<file path="config.mk">
export PLATFORM = ihp-sg13g2
export DESIGN_NAME = t_seq_packer
export DESIGN_NICKNAME = d
export VERILOG_FILES = /design/src/rtl/t_seq_packer_pkg.sv /design/src/rtl/t_seq_packer_accum.sv /design/src/rtl/t_seq_packer.sv
export SDC_FILE = /design/constraint.sdc
export NUM_CORES = 1
export LEC_CHECK = 0
export ABC_AREA = 1
export BUFFER_PORTS_ARGS = -buffer_cell sg13g2_buf_2
export CAP_MARGIN = 25
export CELL_PAD_IN_SITES_DETAIL_PLACEMENT = 1
export CELL_PAD_IN_SITES_GLOBAL_PLACEMENT = 1
export CORE_MARGIN = 20
export CORE_UTILIZATION = 45
export DETAILED_ROUTE_END_ITERATION = 12
export HOLD_SLACK_MARGIN = 0.03
export PLACE_DENSITY = 0.86
export SLEW_MARGIN = 25
export SYNTH_ARGS = -nofsm -noshare
export SYNTH_HDL_FRONTEND = slang
export SYNTH_SLANG_ARGS = --single-unit
</file>
<file path="constraint.sdc">
create_clock -name clk -period 1.45 [get_ports clk]
set_clock_uncertainty 0.05 [all_clocks]
set_input_delay 0.29 -clock clk [delete_from_list [all_inputs] [get_ports clk]]
set_output_delay 0.29 -clock clk [all_outputs]
set_load 0.05 [all_outputs]
</file>
<file path="src/rtl/t_seq_packer_pkg.sv">
// Shared constants, state encoding and packet helper for the T-sequence packer.
// The packet layout matches the SRAM controller's i_t port.
package t_seq_packer_pkg;

  localparam int T_PER_WORD = 7;
  localparam int CHAR_W     = 2;
  localparam int PAYLOAD_W  = T_PER_WORD * CHAR_W;
  localparam int T_PKT_W    = 18;
  localparam int VALID_BIT  = 17;
  localparam int CNT_MSB    = 16;
  localparam int CNT_LSB    = 14;
  localparam int FILL_W     = CNT_MSB - CNT_LSB + 1;

  localparam logic [FILL_W-1:0] FULL_FILL = FILL_W'(T_PER_WORD);

  typedef enum logic [1:0] {
    NT_A = 2'd0,
    NT_C = 2'd1,
    NT_G = 2'd2,
    NT_T = 2'd3
  } nt_code_e;

  typedef enum logic [2:0] {
    S_IDLE,
    S_ARM,
    S_COLLECT,
    S_DRAIN,
    S_DONE
  } state_e;

  function automatic logic [T_PKT_W-1:0] make_packet(input logic [FILL_W-1:0]    cnt,
                                                     input logic [PAYLOAD_W-1:0] payload);
    logic [T_PKT_W-1:0] pkt;
    pkt                   = '0;
    pkt[VALID_BIT]        = 1'b1;
    pkt[CNT_MSB:CNT_LSB]  = cnt;
    pkt[PAYLOAD_W-1:0]    = payload;
    return pkt;
  endfunction

endpackage

</file>
<file path="src/rtl/t_seq_packer_accum.sv">
// Seven-slot character accumulator. Exposes the payload and fill count as they
// would look with the incoming character merged, so the top can close a packet on acceptance.
module t_char_accum
  import t_seq_packer_pkg::*;
(
  input  logic                 clk,
  input  logic                 rst_n,
  input  logic                 i_clear,
  input  logic                 i_push,
  input  logic                 i_last,
  input  logic [CHAR_W-1:0]    i_char,
  output logic [PAYLOAD_W-1:0] o_payload,
  output logic [FILL_W-1:0]    o_fill_n
);

  logic [PAYLOAD_W-1:0] r_data;
  logic [FILL_W-1:0]    r_fill;
  logic [3:0]           w_slot_lsb;

  // Character k lands at bits 13-2k : 12-2k, so the first character is MSB-aligned.
  assign w_slot_lsb = 4'(PAYLOAD_W - CHAR_W) - 4'({r_fill, 1'b0});
  assign o_payload  = r_data | (PAYLOAD_W'(i_char) << w_slot_lsb);
  assign o_fill_n   = r_fill + 1'b1;

  // NOTE: sequential state is updated with <= so every register samples pre-edge values.
  always_ff @(posedge clk or negedge rst_n) begin
    if (!rst_n) begin
      r_data <= '0;
      r_fill <= '0;
    end else if (i_clear) begin
      r_data <= '0;
      r_fill <= '0;
    end else if (i_push) begin
      if (i_last || (o_fill_n == FULL_FILL)) begin
        r_data <= '0;
        r_fill <= '0;
      end else begin
        r_data <= o_payload;
        r_fill <= o_fill_n;
      end
    end
  end

endmodule

</file>
<file path="src/rtl/t_seq_packer.sv">
// Packs a 2-bit character stream into 18-bit T packets for the SRAM controller,
// issues the start pulse and enforces the SRAM word budget.
module t_seq_packer
  import t_seq_packer_pkg::*;
#(
  parameter int MAX_WORDS = 1024,
  parameter int CNT_LOG   = 10
) (
  input  logic               clk,
  input  logic               rst_n,
  input  logic               i_start,
  input  logic               i_char_valid,
  input  logic [CHAR_W-1:0]  i_char,
  input  logic               i_char_last,
  output logic               o_char_ready,
  input  logic               i_sram_busy,
  output logic               o_start_read_t,
  output logic [T_PKT_W-1:0] o_t,
  output logic               o_busy,
  output logic               o_done,
  output logic               o_truncated
);

  localparam logic [CNT_LOG-1:0] LAST_PKT = CNT_LOG'(MAX_WORDS - 1);

  state_e               r_state;
  state_e               w_next_state;
  logic [CNT_LOG-1:0]   r_pkt_cnt;
  logic [T_PKT_W-1:0]   r_t;
  logic                 r_start_read_t;
  logic                 r_busy;
  logic                 r_done;
  logic                 r_truncated;
  logic                 r_char_ready;
  logic                 w_accept;
  logic                 w_start_ok;
  logic                 w_push;
  logic                 w_cnt_inc;
  logic                 w_truncate;
  logic [T_PKT_W-1:0]   w_pkt;
  logic [PAYLOAD_W-1:0] w_payload;
  logic [FILL_W-1:0]    w_fill_n;

  assign w_accept   = i_char_valid & r_char_ready;
  assign w_start_ok = (r_state == S_IDLE) & i_start & ~i_sram_busy;
  assign w_push     = w_accept & (r_state == S_COLLECT);

  t_char_accum u_accum (
    .clk       (clk),
    .rst_n     (rst_n),
    .i_clear   (w_start_ok),
    .i_push    (w_push),
    .i_last    (i_char_last),
    .i_char    (i_char),
    .o_payload (w_payload),
    .o_fill_n  (w_fill_n)
  );

  // NOTE: every signal written here gets a default first, otherwise a latch is inferred.
  always_comb begin
    w_next_state = r_state;
    w_pkt        = '0;
    w_cnt_inc    = 1'b0;
    w_truncate   = 1'b0;
    case (r_state)
      S_IDLE:    if (w_start_ok) w_next_state = S_ARM;
      S_ARM:     w_next_state = S_COLLECT;
      S_COLLECT: begin
        if (w_accept) begin
          if (i_char_last) begin
            w_pkt        = make_packet(w_fill_n, w_payload);
            w_next_state = S_DONE;
          end else if (w_fill_n == FULL_FILL) begin
            w_pkt = make_packet('0, w_payload);
            // The budget is spent but T continues: swallow the rest.
            if (r_pkt_cnt == LAST_PKT) begin
              w_truncate   = 1'b1;
              w_next_state = S_DRAIN;
            end else begin
              w_cnt_inc = 1'b1;
            end
          end
        end
      end
      S_DRAIN:   if (w_accept && i_char_last) w_next_state = S_DONE;
      S_DONE:    w_next_state = S_IDLE;
      default:   w_next_state = S_IDLE;
    endcase
  end

  // Outputs are registered from the next state so they line up with it.
  always_ff @(posedge clk or negedge rst_n) begin
    if (!rst_n) begin
      r_state        <= S_IDLE;
      r_pkt_cnt      <= '0;
      r_t            <= '0;
      r_start_read_t <= 1'b0;
      r_busy         <= 1'b0;
      r_done         <= 1'b0;
      r_truncated    <= 1'b0;
      r_char_ready   <= 1'b0;
    end else begin
      r_state        <= w_next_state;
      r_t            <= w_pkt;
      r_start_read_t <= (w_next_state == S_ARM);
      r_busy         <= (w_next_state == S_ARM) || (w_next_state == S_COLLECT) ||
                        (w_next_state == S_DRAIN);
      r_done         <= (w_next_state == S_DONE);
      r_char_ready   <= (w_next_state == S_COLLECT) || (w_next_state == S_DRAIN);
      if (w_start_ok)     r_pkt_cnt <= '0;
      else if (w_cnt_inc) r_pkt_cnt <= r_pkt_cnt + 1'b1;
      if (w_start_ok)      r_truncated <= 1'b0;
      else if (w_truncate) r_truncated <= 1'b1;
    end
  end

  assign o_t            = r_t;
  assign o_start_read_t = r_start_read_t;
  assign o_busy         = r_busy;
  assign o_done         = r_done;
  assign o_truncated    = r_truncated;
  assign o_char_ready   = r_char_ready;

endmodule

</file>
; Yosys cells after proc, flatten, opt, wreduce, memory -nomap -nowiden
; Cells that the tools add are included.
[classes]
n_addsub = 3
eq_ne = 9
shifts = 1
n_mux = 31
bitwise = 6
n_reduce_logical = 9
[ops]
columns = cell, count
row1 = $mux W18, 4
row2 = $mux W14, 3
row3 = $mux W3, 9
row4 = $mux W10, 2
row5 = $or A14 B14 Y14, 1
row6 = $shl A2 B4 Y14, 1
row7 = $eq A3 B2 Y1 const B, 4
row8 = $mux W1, 12
row9 = $pmux W3 S4, 1
row10 = $add A10 B1 Y10 const B, 1
row11 = $eq A10 B10 Y1 const B, 1
row12 = $eq A3 B1 Y1 const B, 2
row13 = $eq A3 B3 Y1 const B, 2
row14 = $reduce_bool A2 Y1, 3
row15 = $and A1 B1 Y1, 4
row16 = $logic_or A1 B1 Y1, 4
row17 = $sub A4 B4 Y4 const A, 1
row18 = $add A3 B1 Y3 const B, 1
row19 = $logic_not A3 Y1, 1
row20 = $logic_and A1 B1 Y1, 1
row21 = $not A1 Y1, 1
[totals]
regBits = 53
inputBits = 8
elab_cells = 69

; Longest topological paths before layout
; Gate-level depths: netlist of the first run.
[logic_depth]
depth_word = 9
mapped_depth = 11

; Hierarchy
; From an unflattened synthesis of the first run, not the netlist that was laid out.
[unflattened]
cells_unflattened = 242
hier_area_um2 = 4162.2
[by_module_without_submodules]
columns = mod, n_inst, cells_per_inst, area_per_inst_um2, seq_area_each_um2
row1 = t_seq_packer, 1, 136, 2598.2, 1665.6
row2 = t_char_accum, 1, 106, 1564.0, 832.8

; Worst setup path after synthesis of the first run
; OpenSTA, ideal clock, no wires.
[synth_timing]
kind = flip-flop to flip-flop
from = reg r_char_ready, in the netlist o_char_ready
to = reg r_pkt_cnt[3]
arrival_ps = 1156
t_required_ps = 1282
slack_ps = 125
path_stages_with_launch = 7
path_buffers = 0
synth_period_minus_slack_ps = 1325
cell_sequence = dfrbpq_1 > nand4_1 > nor3_1 > nand2_2 > nand2_2 > nand2_1 > nand2_1
[synth_between]
elab_chain_cells = 4
[synth_lines]
columns = item, line_no
row1 = start: declaration, t_seq_packer.sv:34  ; logic r_char_ready;
row2 = start signal: assignment, t_seq_packer.sv:109  ; r_char_ready <= (w_next_state == S_COLLECT) || (w_next_state == S_DRAIN);
row3 = $and A1 B1 Y1, t_seq_packer.sv:44  ; assign w_accept = i_char_valid & r_char_ready;
row4 = $mux W1, t_seq_packer.sv:69  ; if (w_accept) begin
row5 = $mux W1, t_seq_packer.sv:65  ; case (r_state)
row6 = $reduce_bool A2 Y1 (no source line), n/a
row7 = end signal: assignment, t_seq_packer.sv:111  ; else if (w_cnt_inc) r_pkt_cnt <= r_pkt_cnt + 1'b1;
row8 = end: declaration, t_seq_packer.sv:28  ; logic [CNT_LOG-1:0] r_pkt_cnt;
; No other way between the ends.
; A chain may end at the register's enable or synchronous reset.

; Final worst setup path of the first run
[layout_timing]
from = reg r_pkt_cnt[0]
to = reg r_pkt_cnt[8]
[layout_between]
elab_chain_cells = 7
word_cells_on_any_way = 10
cone_classes = 1 x add/sub / 1 x eq/ne / 7 x mux / 1 x reduce/logical
[layout_lines]
columns = item, line_no
row1 = $eq A10 B10 Y1, t_seq_packer.sv:76  ; if (r_pkt_cnt == LAST_PKT) begin
row2 = $mux W1, t_seq_packer.sv:76
row3 = $mux W1, t_seq_packer.sv:73  ; end else if (w_fill_n == FULL_FILL) begin
row4 = $mux W1, t_seq_packer.sv:70  ; if (i_char_last) begin
row5 = $mux W1, t_seq_packer.sv:69
row6 = $mux W1, t_seq_packer.sv:65
row7 = $reduce_bool A2 Y1 (no source line), n/a
; Parallel ways exist; a longest one is shown, timed or not. The select of a mux whose other input is x is not followed.

==> metrics.cfg, run 1 <==
[timing]
finalCriticalPeriod_ns = 1.371
setup_tns_ns = 0
tightest_slew_ns = 0.2358
finalSetupViolCount = 0
period_share_pct = 94.56
layout_setup_ws_ns = 0.07888
max_freq_mhz = 729.3
drv_fanout = 0
relSlewSlack_pct = 90.60
maxSlewViolCount = 0
hold_violations = 0

[worst_setup_path]
cp-end-kind = flop
path_max_fanout = 5
start_kind = flop
worstSetupPathType = reg -> reg
crit_arrival_ns = 1.44
critPathRequiredTime_ns = 1.52

[global_route]
grtUsagemetal4_pct = 0
gr-total-overflow = 0
antenna_found_initial = 0
grt-busiest-layer = Metal2
use_metal2_pct = 16.46
grt_start_max_net_pins = 9
grt_pass1_vias = 1923
grt_pass1_wl_mm = 11.92
grt_util_metal3_pct = 8.728
grt.total_usage_pct = 6.039

[layout]
diodes = 0
fill_cells = 596
fin_util_pct = 54.98
drive_gt1_share_pct = 17.32
final_cell_mix = dfrbpq_1, nand2_1, nor2_1
layout_commonest_cell = dfrbpq_1
final_net_count = 311
synthToLayoutAreaGrowth_pct = 17.48

[detailed_routing]
drc_errors = 0
routed_wl_mm = 7.505
post_drt_wl_per_cell_um = 24.53
vias = 1772
drtAntennaViolNets = 0
dr.first_iter.drc_count = 68
dr.pass1.iters = 4
vias_per_cell = 5.791

[yosys]
ys_ff_latch = 51
seq_area_frac_synth_pct = 63.19
yosysWarnings = 1
synth_nets = 241
yosysUniqueCellTypes = 17
syn_area_sq_um = 3954
yosys.area.top_type = dfrbpq_1
syn_area_per_cell_sq_um = 16.97
synth_area_leaders = dfrbpq_1, nand2_1, nor2_1
syn_inst = 233
synth_top_area_share_pct = 63.19

[status]
status = completed

[cts]
clk_pin_slew_worst_paths_ns = 0.05
cts_root_buffer = buf_4
numCtsBuffers = 9
cts_max_level = 3
clock_sinks = 51
clockBufferDepth = 2
clock_latency_ns = 0.24
cts_tree = done

[placed_design]
hpwl_mm = 5.678
io_buffers = 30
post-place-ws_ns = -0.003637
place_congestion = 0.4930

[pwr]
peakVddDrop_uv = 4170
power_per_cell_area_nw_per_um2 = 714.1
p_leak_nw = 220.5
power_mw = 3.317

[floorplanning]
tapCellCount = 0
dieHeight_um = 133.7
core_sq_um = 8448
dieArea_sq_um = 17880
num_io_pins = 31
fp-row-count = 24
die_w_um = 133.7
start_util_pct = 46.80

[flow_run]
max-cap-violations = 0

[worst_hold_path]
hp-class = in -> reg

==> layer usage <==
metal,vias to the layer above,wire (um)
Metal1,936,-
Metal2,822,4383
Metal3,14,3054
Metal4,0,67
Metal5,-,0
==> what timing repair did <==
action	4_1_cts	5_1_grt
hold endpoints to repair	0	0
gates resized for setup	0	5
setup endpoints to repair	5	15
setup buffers	2	5
hold buffers	0	0
pin swaps	1	5
==> Yosys cell counts <==
master	instances
and3_1	2
xnor2_1	1
nor3_2	2
nand2b_1	2
inv_8	1
nor2b_1	1
nor3_1	12
nor2_1	38
inv_1	25
nand2_1	39
nand3_1	13
nand4_1	1
buf_1	5
dfrbpq_1	51
o21ai_1	13
a21oi_1	24
nand2_2	3
==> worst paths after layout <==
check / cells past startpoint / from / endpoint / slack [ns]
setup / recovery: 9 / r_pkt_cnt[0] / r_pkt_cnt[8] / 0.08
setup reg to reg: 9 / r_pkt_cnt[0] / r_pkt_cnt[8] / 0.08
hold / removal: 3 / i_char_valid / o_done / 0.19
min in group asynchronous: 1 / rst_n / r_pkt_cnt[5] / 0.25
hold reg to reg: 1 / u_accum.r_data[0] / u_accum.r_data[0] / 0.24
max in group asynchronous: 3 / rst_n / u_accum.r_fill[0] / 0.72
==> critical path: stages, from the launching register on <==
cell and delay (ns):
dfrbpq_1 0.20, nand2_2 0.06, nor3_2 0.13, nand3_1 0.15
nor3_2 0.15, nand3_1 0.16, nand2_2 0.12, buf_8 0.10
nand3_1 0.08, nand2_1 0.05
==> logic make-up (layout without fill, tap and decap cells) <==
logic type / count (synthesis) / count (layout) / share of synthesized area, %
xor gates and xnor gates: 1 / 1 / 0.3671
DFF: 51 / 51 / 63.19
and+or+nand+nor: 113 / 113 / 23.13
AOI/OAI and AO/OA: 37 / 37 / 8.490
buffers and inverters: 31 / 104 / 4.819
==> cell type report <==
cell class	count	area, sq um	area share, %
clock buffers	9	130.6	2.813
inverters	26	154.2	3.320
repair buffers	64	558.8	12.03
flip-flops and latches	51	2498	53.79
clock inverters	5	27.22	0.5859
multi-input cells	151	1276	27.46
==> power by group <==
part           total, mW  internal (mW)  switching, mW
combinational      0.583          0.168          0.415
clock              0.550          0.239          0.311
sequential          2.18           2.13         0.0558
total               3.32           2.54          0.782
==> per-stage QoR <==
| step | cell area (sq um) | hold WS, ns | cells |
|---|---|---|---|
| 6_report | 4645 | 0.1886 | 306 |
| 5_1_grt | 4645 | 0.1790 | 306 |
| 4_1_cts | 4585 | 0.1846 | 301 |
| 3_5_place_dp | 4405 | 0.2296 | 285 |
| 3_3_place_gp | 4405 | 0.2212 | 285 |
| 2_1_floorplan | 3954 | 0.2142 | 233 |
==> registers in the layout, indices dropped and copies added (netlist names) <==
name	flops
o_truncated	1
o_done	1
o_char_ready	1
u_accum.r_data	14
o_busy	1
r_state	1
o_t	18
u_accum.r_fill	3
o_start_read_t	1
r_pkt_cnt	10
Power figures use the tool's default switching activity.
==> run 2: changes to the inputs <==
Settings changed: PLACE_DENSITY 0.86 to 0.88.
==> metrics.cfg, run 2 (synthesis results as in run 1) <==
[worst_setup_path]
start_kind = flop
reg2reg_from = r_pkt_cnt[2]
path_max_fanout = 4  ; -1
worstSetupPathType = reg -> reg
crit_start = r_pkt_cnt[2]
critPathRequiredTime_ns = 1.52  ; about the same
cp-end-kind = flop
crit_arrival_ns = 1.38  ; -0.06 ns

[pwr]
power.share.switching_pct = 23.23  ; -0.34 points
switching_power_mw = 0.7661  ; -2.0%
p_comb_share_pct = 17.1  ; -0.5 points
p_leak_nw = 227.5  ; +3.2%
peakVddDrop_uv = 11050  ; +160%
sequentialPowerShare_pct = 66.7  ; +0.9 points
p_int_mw = 2.532  ; -0.11%
clock_power_share_pct = 16.2  ; -0.4 points
power_per_cell_area_nw_per_um2 = 716.6  ; +0.35%
power_mw = 3.299  ; -0.55%

[timing]
finalSetupViolCount = 0  ; unchanged
max_freq_mhz = 763.9  ; +4.7%
grt_setup_unrepaired = no
period_share_pct = 90.28  ; -4.3 points
relSlewSlack_pct = 91.35  ; +0.76 points
finalCriticalPeriod_ns = 1.309  ; -0.06210 ns
hold_violations = 0  ; unchanged
layout_setup_ws_ns = 0.1410  ; +0.06210 ns
tightest_slew_ns = 0.2168  ; -0.01899 ns
drv_fanout = 0  ; unchanged
maxSlewViolCount = 0  ; unchanged

[detailed_routing]
post_drt_wl_per_cell_um = 24.09  ; -1.8%
dr.pass1.iters = 4  ; unchanged
vias_per_cell = 5.742  ; -0.85%
vias = 1734  ; -2.1%
dr_wl_metal3_mm = 3.133  ; +2.6%
drtAntennaViolNets = 0  ; unchanged
wl_metal4_um = 90  ; +34%
drc_errors = 0  ; unchanged
routed_wl_mm = 7.274  ; -3.1%
dr.first_iter.drc_count = 112  ; +65%
wl_metal2_mm = 4.051  ; -7.6%

[cts]
cts_root_buffer = buf_4
numCtsBuffers = 9  ; unchanged
clock_sinks = 51  ; unchanged
ctsHoldBuffers = 0  ; unchanged
cts_max_level = 3  ; unchanged
clk_pin_slew_worst_paths_ns = 0.05  ; about the same
clock_latency_ns = 0.23  ; about the same
cts_tree = done
clockBufferDepth = 2  ; unchanged

[floorplanning]
dieArea_sq_um = 17880  ; unchanged
dieHeight_um = 133.7  ; unchanged
die_w_um = 133.7  ; unchanged
num_io_pins = 31  ; unchanged
core_sq_um = 8448  ; unchanged
tapCellCount = 0  ; unchanged
start_util_pct = 46.80  ; unchanged
fp-row-count = 24  ; unchanged

[global_route]
gr-total-overflow = 0  ; unchanged
grt.total_usage_pct = 5.999  ; -0.040 points
grt_start_max_net_pins = 9  ; unchanged
grt_pass1_vias = 1935  ; +0.62%
antenna_found_initial = 0  ; unchanged
grt_pass1_wl_mm = 11.93  ; about the same

[worst_hold_path]
hp-class = in -> reg
worstHoldStart = i_char_valid

[layout]
drive_gt1_share_pct = 17.55  ; +0.23 points
fin_util_pct = 54.49  ; -0.49 points
diodes = 0  ; unchanged
largest_register_ffs = 18  ; unchanged
final_cell_mix = dfrbpq_1, nand2_1, nor2_1
final_net_count = 307  ; -1.3%
synthToLayoutAreaGrowth_pct = 16.43
layout_commonest_cell = dfrbpq_1
instances_no_fill = 302  ; -1.3%

[flow_run]
max-cap-violations = 0  ; unchanged

[placed_design]
hpwl_mm = 5.569  ; -1.9%
post-place-ws_ns = 0.009743  ; +0.01338 ns
place_congestion = 0.4885  ; -0.91%
io_buffers = 30  ; unchanged
placed_cells = 283  ; -0.70%

[status]
status = completed

-- run 2: layer usage --
| layer | share of wire, % | global-route usage, % | vias up |
|---|---|---|---|
| Metal1 | - | - | 924 |
| Metal2 | 56 | 15.41 | 793 |
| Metal3 | 43 | 9.367 | 17 |
| Metal4 | 1.2 | 0 | 0 |
| Metal5 | 0 | 0 | - |
-- run 2: timing repair --
item | in CTS | in global routing
setup buffers | 5 | 0
pin swaps | 1 | 1
setup endpoints to repair | 4 | 37
resized for setup | 0 | 4
-- run 2: worst paths after layout --
| kind | end | slack [ns] | cells after the start |
|---|---|---|---|
| worst max-delay path | r_pkt_cnt[1] | 0.14 | 9 |
| worst min-delay path | o_done | 0.19 | 3 |
| worst max register to register | r_pkt_cnt[1] | 0.14 | 9 |
| worst min register to register | o_done | 0.25 | 1 |
| max in group asynchronous | u_accum.r_data[10] | 0.74 | 3 |
| min in group asynchronous | u_accum.r_data[6] | 0.25 | 1 |
-- run 2: final cells by class --
type	count	area (sq um)
Clock buffer	9	130.6
Sequential cell	51	2498
Inverter	26	154.2
Multi-Input combinational cell	151	1279
Fill cell	583	3845
Timing Repair Buffer	60	513.5
Clock inverter	5	27.22
-- run 2: stage by stage --
step	hold WS (ns)	area [sq um]	setup TNS, ns
2_1_floorplan	0.2142	3954	0
4_1_cts	0.1813	4587	0
5_1_grt	0.1714	4603	0
6_report	0.1871	4603	0
3_5_place_dp	0.2347	4391	0
3_3_place_gp	0.2219	4391	-0.008338
-- run 2: critical path, stage by stage, from the launching register on --
cell and delay [ns]:
dfrbpq_1 0.24, inv_8 0.04, nor3_2 0.11, nand3_1 0.12, nor3_2 0.10, nand3_1 0.17, buf_1 0.15, nand2_1 0.07
nand2_1 0.07, a21oi_1 0.06
-- run 2: power by group through the flow --
stage               Sequential, mW  Clock (mW)  Combinational, mW
floorplan                     2.31           0              0.261
global placement              2.22           0              0.542
detailed placement            2.23           0              0.560
CTS                           2.20       0.552              0.566
global route                  2.21       0.603              0.634
finish                        2.20       0.535              0.565
==> run 3: changes to the inputs <==
Settings changed: CORE_UTILIZATION 45 to 40, PLACE_DENSITY 0.88 to 0.8.
==> metrics.cfg, run 3 (synthesis results as in run 1) <==
[layout]
final_net_count = 312  ; +1.6%
largest_register_ffs = 18  ; unchanged
fill_cells = 645  ; +11%
layout_commonest_cell = dfrbpq_1
synthToLayoutAreaGrowth_pct = 17.16
final_cell_mix = dfrbpq_1, nor2_1, nand2_1
diodes = 0  ; unchanged
drive_gt1_share_pct = 17.26  ; -0.29 points
instances_no_fill = 307  ; +1.7%

[cts]
clock_sinks = 51  ; unchanged
numCtsBuffers = 9  ; unchanged
clk_pin_slew_worst_paths_ns = 0.05  ; about the same
cts_max_level = 3  ; unchanged
cts_root_buffer = buf_4
clock_latency_ns = 0.23  ; about the same
clockBufferDepth = 2  ; unchanged
cts_tree = done

[worst_setup_path]
path_delay_family = simple AND/OR/NAND/NOR gates
worstSetupPathType = reg -> reg
start_kind = flop
path_max_fanout = 7  ; +3
reg2reg_from = r_pkt_cnt[1]
critPathRequiredTime_ns = 1.52  ; about the same
crit_chain = nand2_2 -> nor3_2 -> nand3_1 -> nor3_2 -> nand3_1 -> nand2_2 -> buf_1 -> nand3_1 -> nand2_1
rrSetupSlack_ns = 0.06  ; -0.08 ns
ff2ff_path_depth = 9  ; unchanged
cpMostUsedCell = nand3_1
cp_num_buf_inv = 1  ; -1
crit_arrival_ns = 1.46  ; +0.08 ns
crit_path_max_incr_delay_ns = 0.20  ; -0.04 ns
r2r_end = r_pkt_cnt[4]
slowest_stage = nand3_1
cp-end-kind = flop

[placed_design]
io_buffers = 30  ; unchanged
place_congestion = 0.4923  ; +0.78%
hpwl_mm = 5.568  ; about the same
post-place-ws_ns = 0.04781  ; +0.03807 ns
placed_cells = 283  ; unchanged

[pwr]
power_mw = 3.304  ; +0.17%
peakVddDrop_uv = 5556  ; -50%
power_per_cell_area_nw_per_um2 = 713.3  ; -0.45%
p_leak_nw = 284.2  ; +25%

[detailed_routing]
vias = 1784  ; +2.9%
dr.pass1.iters = 4  ; unchanged
dr.first_iter.drc_count = 81  ; -28%
routed_wl_mm = 7.293  ; +0.26%
drtAntennaViolNets = 0  ; unchanged
drc_errors = 0  ; unchanged
post_drt_wl_per_cell_um = 23.76  ; -1.4%
vias_per_cell = 5.811  ; +1.2%

[floorplanning]
num_io_pins = 31  ; unchanged
core_sq_um = 9344  ; +11%
fp-row-count = 25  ; +4.2%
dieHeight_um = 139.4  ; +4.3%
start_util_pct = 42.31  ; -4.5 points
die_w_um = 139.4  ; +4.3%
dieArea_sq_um = 19440  ; +8.7%
tapCellCount = 0  ; unchanged

[global_route]
gr-total-overflow = 0  ; unchanged
grt.total_usage_pct = 5.310  ; -0.69 points
grt_start_max_net_pins = 9  ; unchanged
antenna_found_initial = 0  ; unchanged
grt_pass1_wl_mm = 11.49  ; -3.7%
grt_pass1_vias = 1869  ; -3.4%

[timing]
relSlewSlack_pct = 90.52  ; -0.83 points
grt_setup_unrepaired = yes
max_freq_mhz = 718.0  ; -6.0%
drv_fanout = 0  ; unchanged
hold_violations = 0  ; unchanged
layout_setup_ws_ns = 0.05720  ; -0.08378 ns
tightest_slew_ns = 0.2377  ; +0.02086 ns
period_share_pct = 96.06  ; +5.8 points
maxSlewViolCount = 0  ; unchanged
finalSetupViolCount = 0  ; unchanged
finalCriticalPeriod_ns = 1.393  ; +0.08378 ns

[worst_hold_path]
hold_depth = 3  ; unchanged
worstHoldStart = i_char_valid
hp-class = in -> reg
min_to = o_done

[status]
status = completed

[flow_run]
max-cap-violations = 0  ; unchanged

## run 3: what timing repair did
action                                  in CTS  in global routing
endpoints found under the setup margin       0                  9
gates resized for setup                      0                  3
setup buffers                                0                 10
hold buffers                                 0                  0
## run 3: area by class of cell
| cell class | instances | area [sq um] | share of cell area [%] |
|---|---|---|---|
| clock buffer | 9 | 130.6 | 2.820 |
| inverter | 26 | 154.2 | 3.329 |
| timing repair buffer | 65 | 549.8 | 11.87 |
| clock inverter | 5 | 27.22 | 0.5875 |
| multi-input combinational | 151 | 1268 | 27.38 |
| sequential | 51 | 2502 | 54.01 |
## run 3: metal layers
layer   wire (um)  GRT usage (%)
Metal5          0              0
Metal2       3983          13.47
Metal3       3262          8.388
Metal4         47              0
## run 3: metrics by stage
stage | cell area, sq um | setup TNS [ns] | utilization [%] | hold slack (ns)
global route | 4632 | -0.5277 | 49.57 | 0.1710
CTS | 4552 | 0 | 48.72 | 0.1720
floorplan | 3954 | 0 | - | 0.2142
global placement | 4394 | 0 | 47.03 | 0.2271
detailed placement | 4394 | 0 | 47.03 | 0.2348
finish | 4632 | 0 | 49.57 | 0.1891
## run 3: power by group
group	total, mW	internal (mW)	switching [mW]
sequential	2.19	2.13	0.0561
combinational	0.580	0.170	0.410
clock	0.539	0.239	0.300
total	3.30	2.54	0.766
## run 3: worst max path at each step
| stage | startpoint | end | slack [ns] | cells past startpoint |
|---|---|---|---|---|
| 2_1_floorplan | o_char_ready | r_pkt_cnt[3] | 0.13 | 6 |
| 3_3_place_gp | r_pkt_cnt[2] | r_pkt_cnt[6] | 0.11 | 9 |
| 3_5_place_dp | r_pkt_cnt[2] | r_pkt_cnt[7] | 0.05 | 9 |
| 4_1_cts | r_pkt_cnt[2] | r_pkt_cnt[7] | 0.04 | 9 |
| 5_1_grt | r_pkt_cnt[0] | r_pkt_cnt[4] | -0.08 | 9 |
| 6_report | r_pkt_cnt[1] | r_pkt_cnt[4] | 0.06 | 9 |
## run 3: worst min-delay path: stages
cell and delay, ns:
buf_2 0.06, nand3_1 0.05, nor2_1 0.03
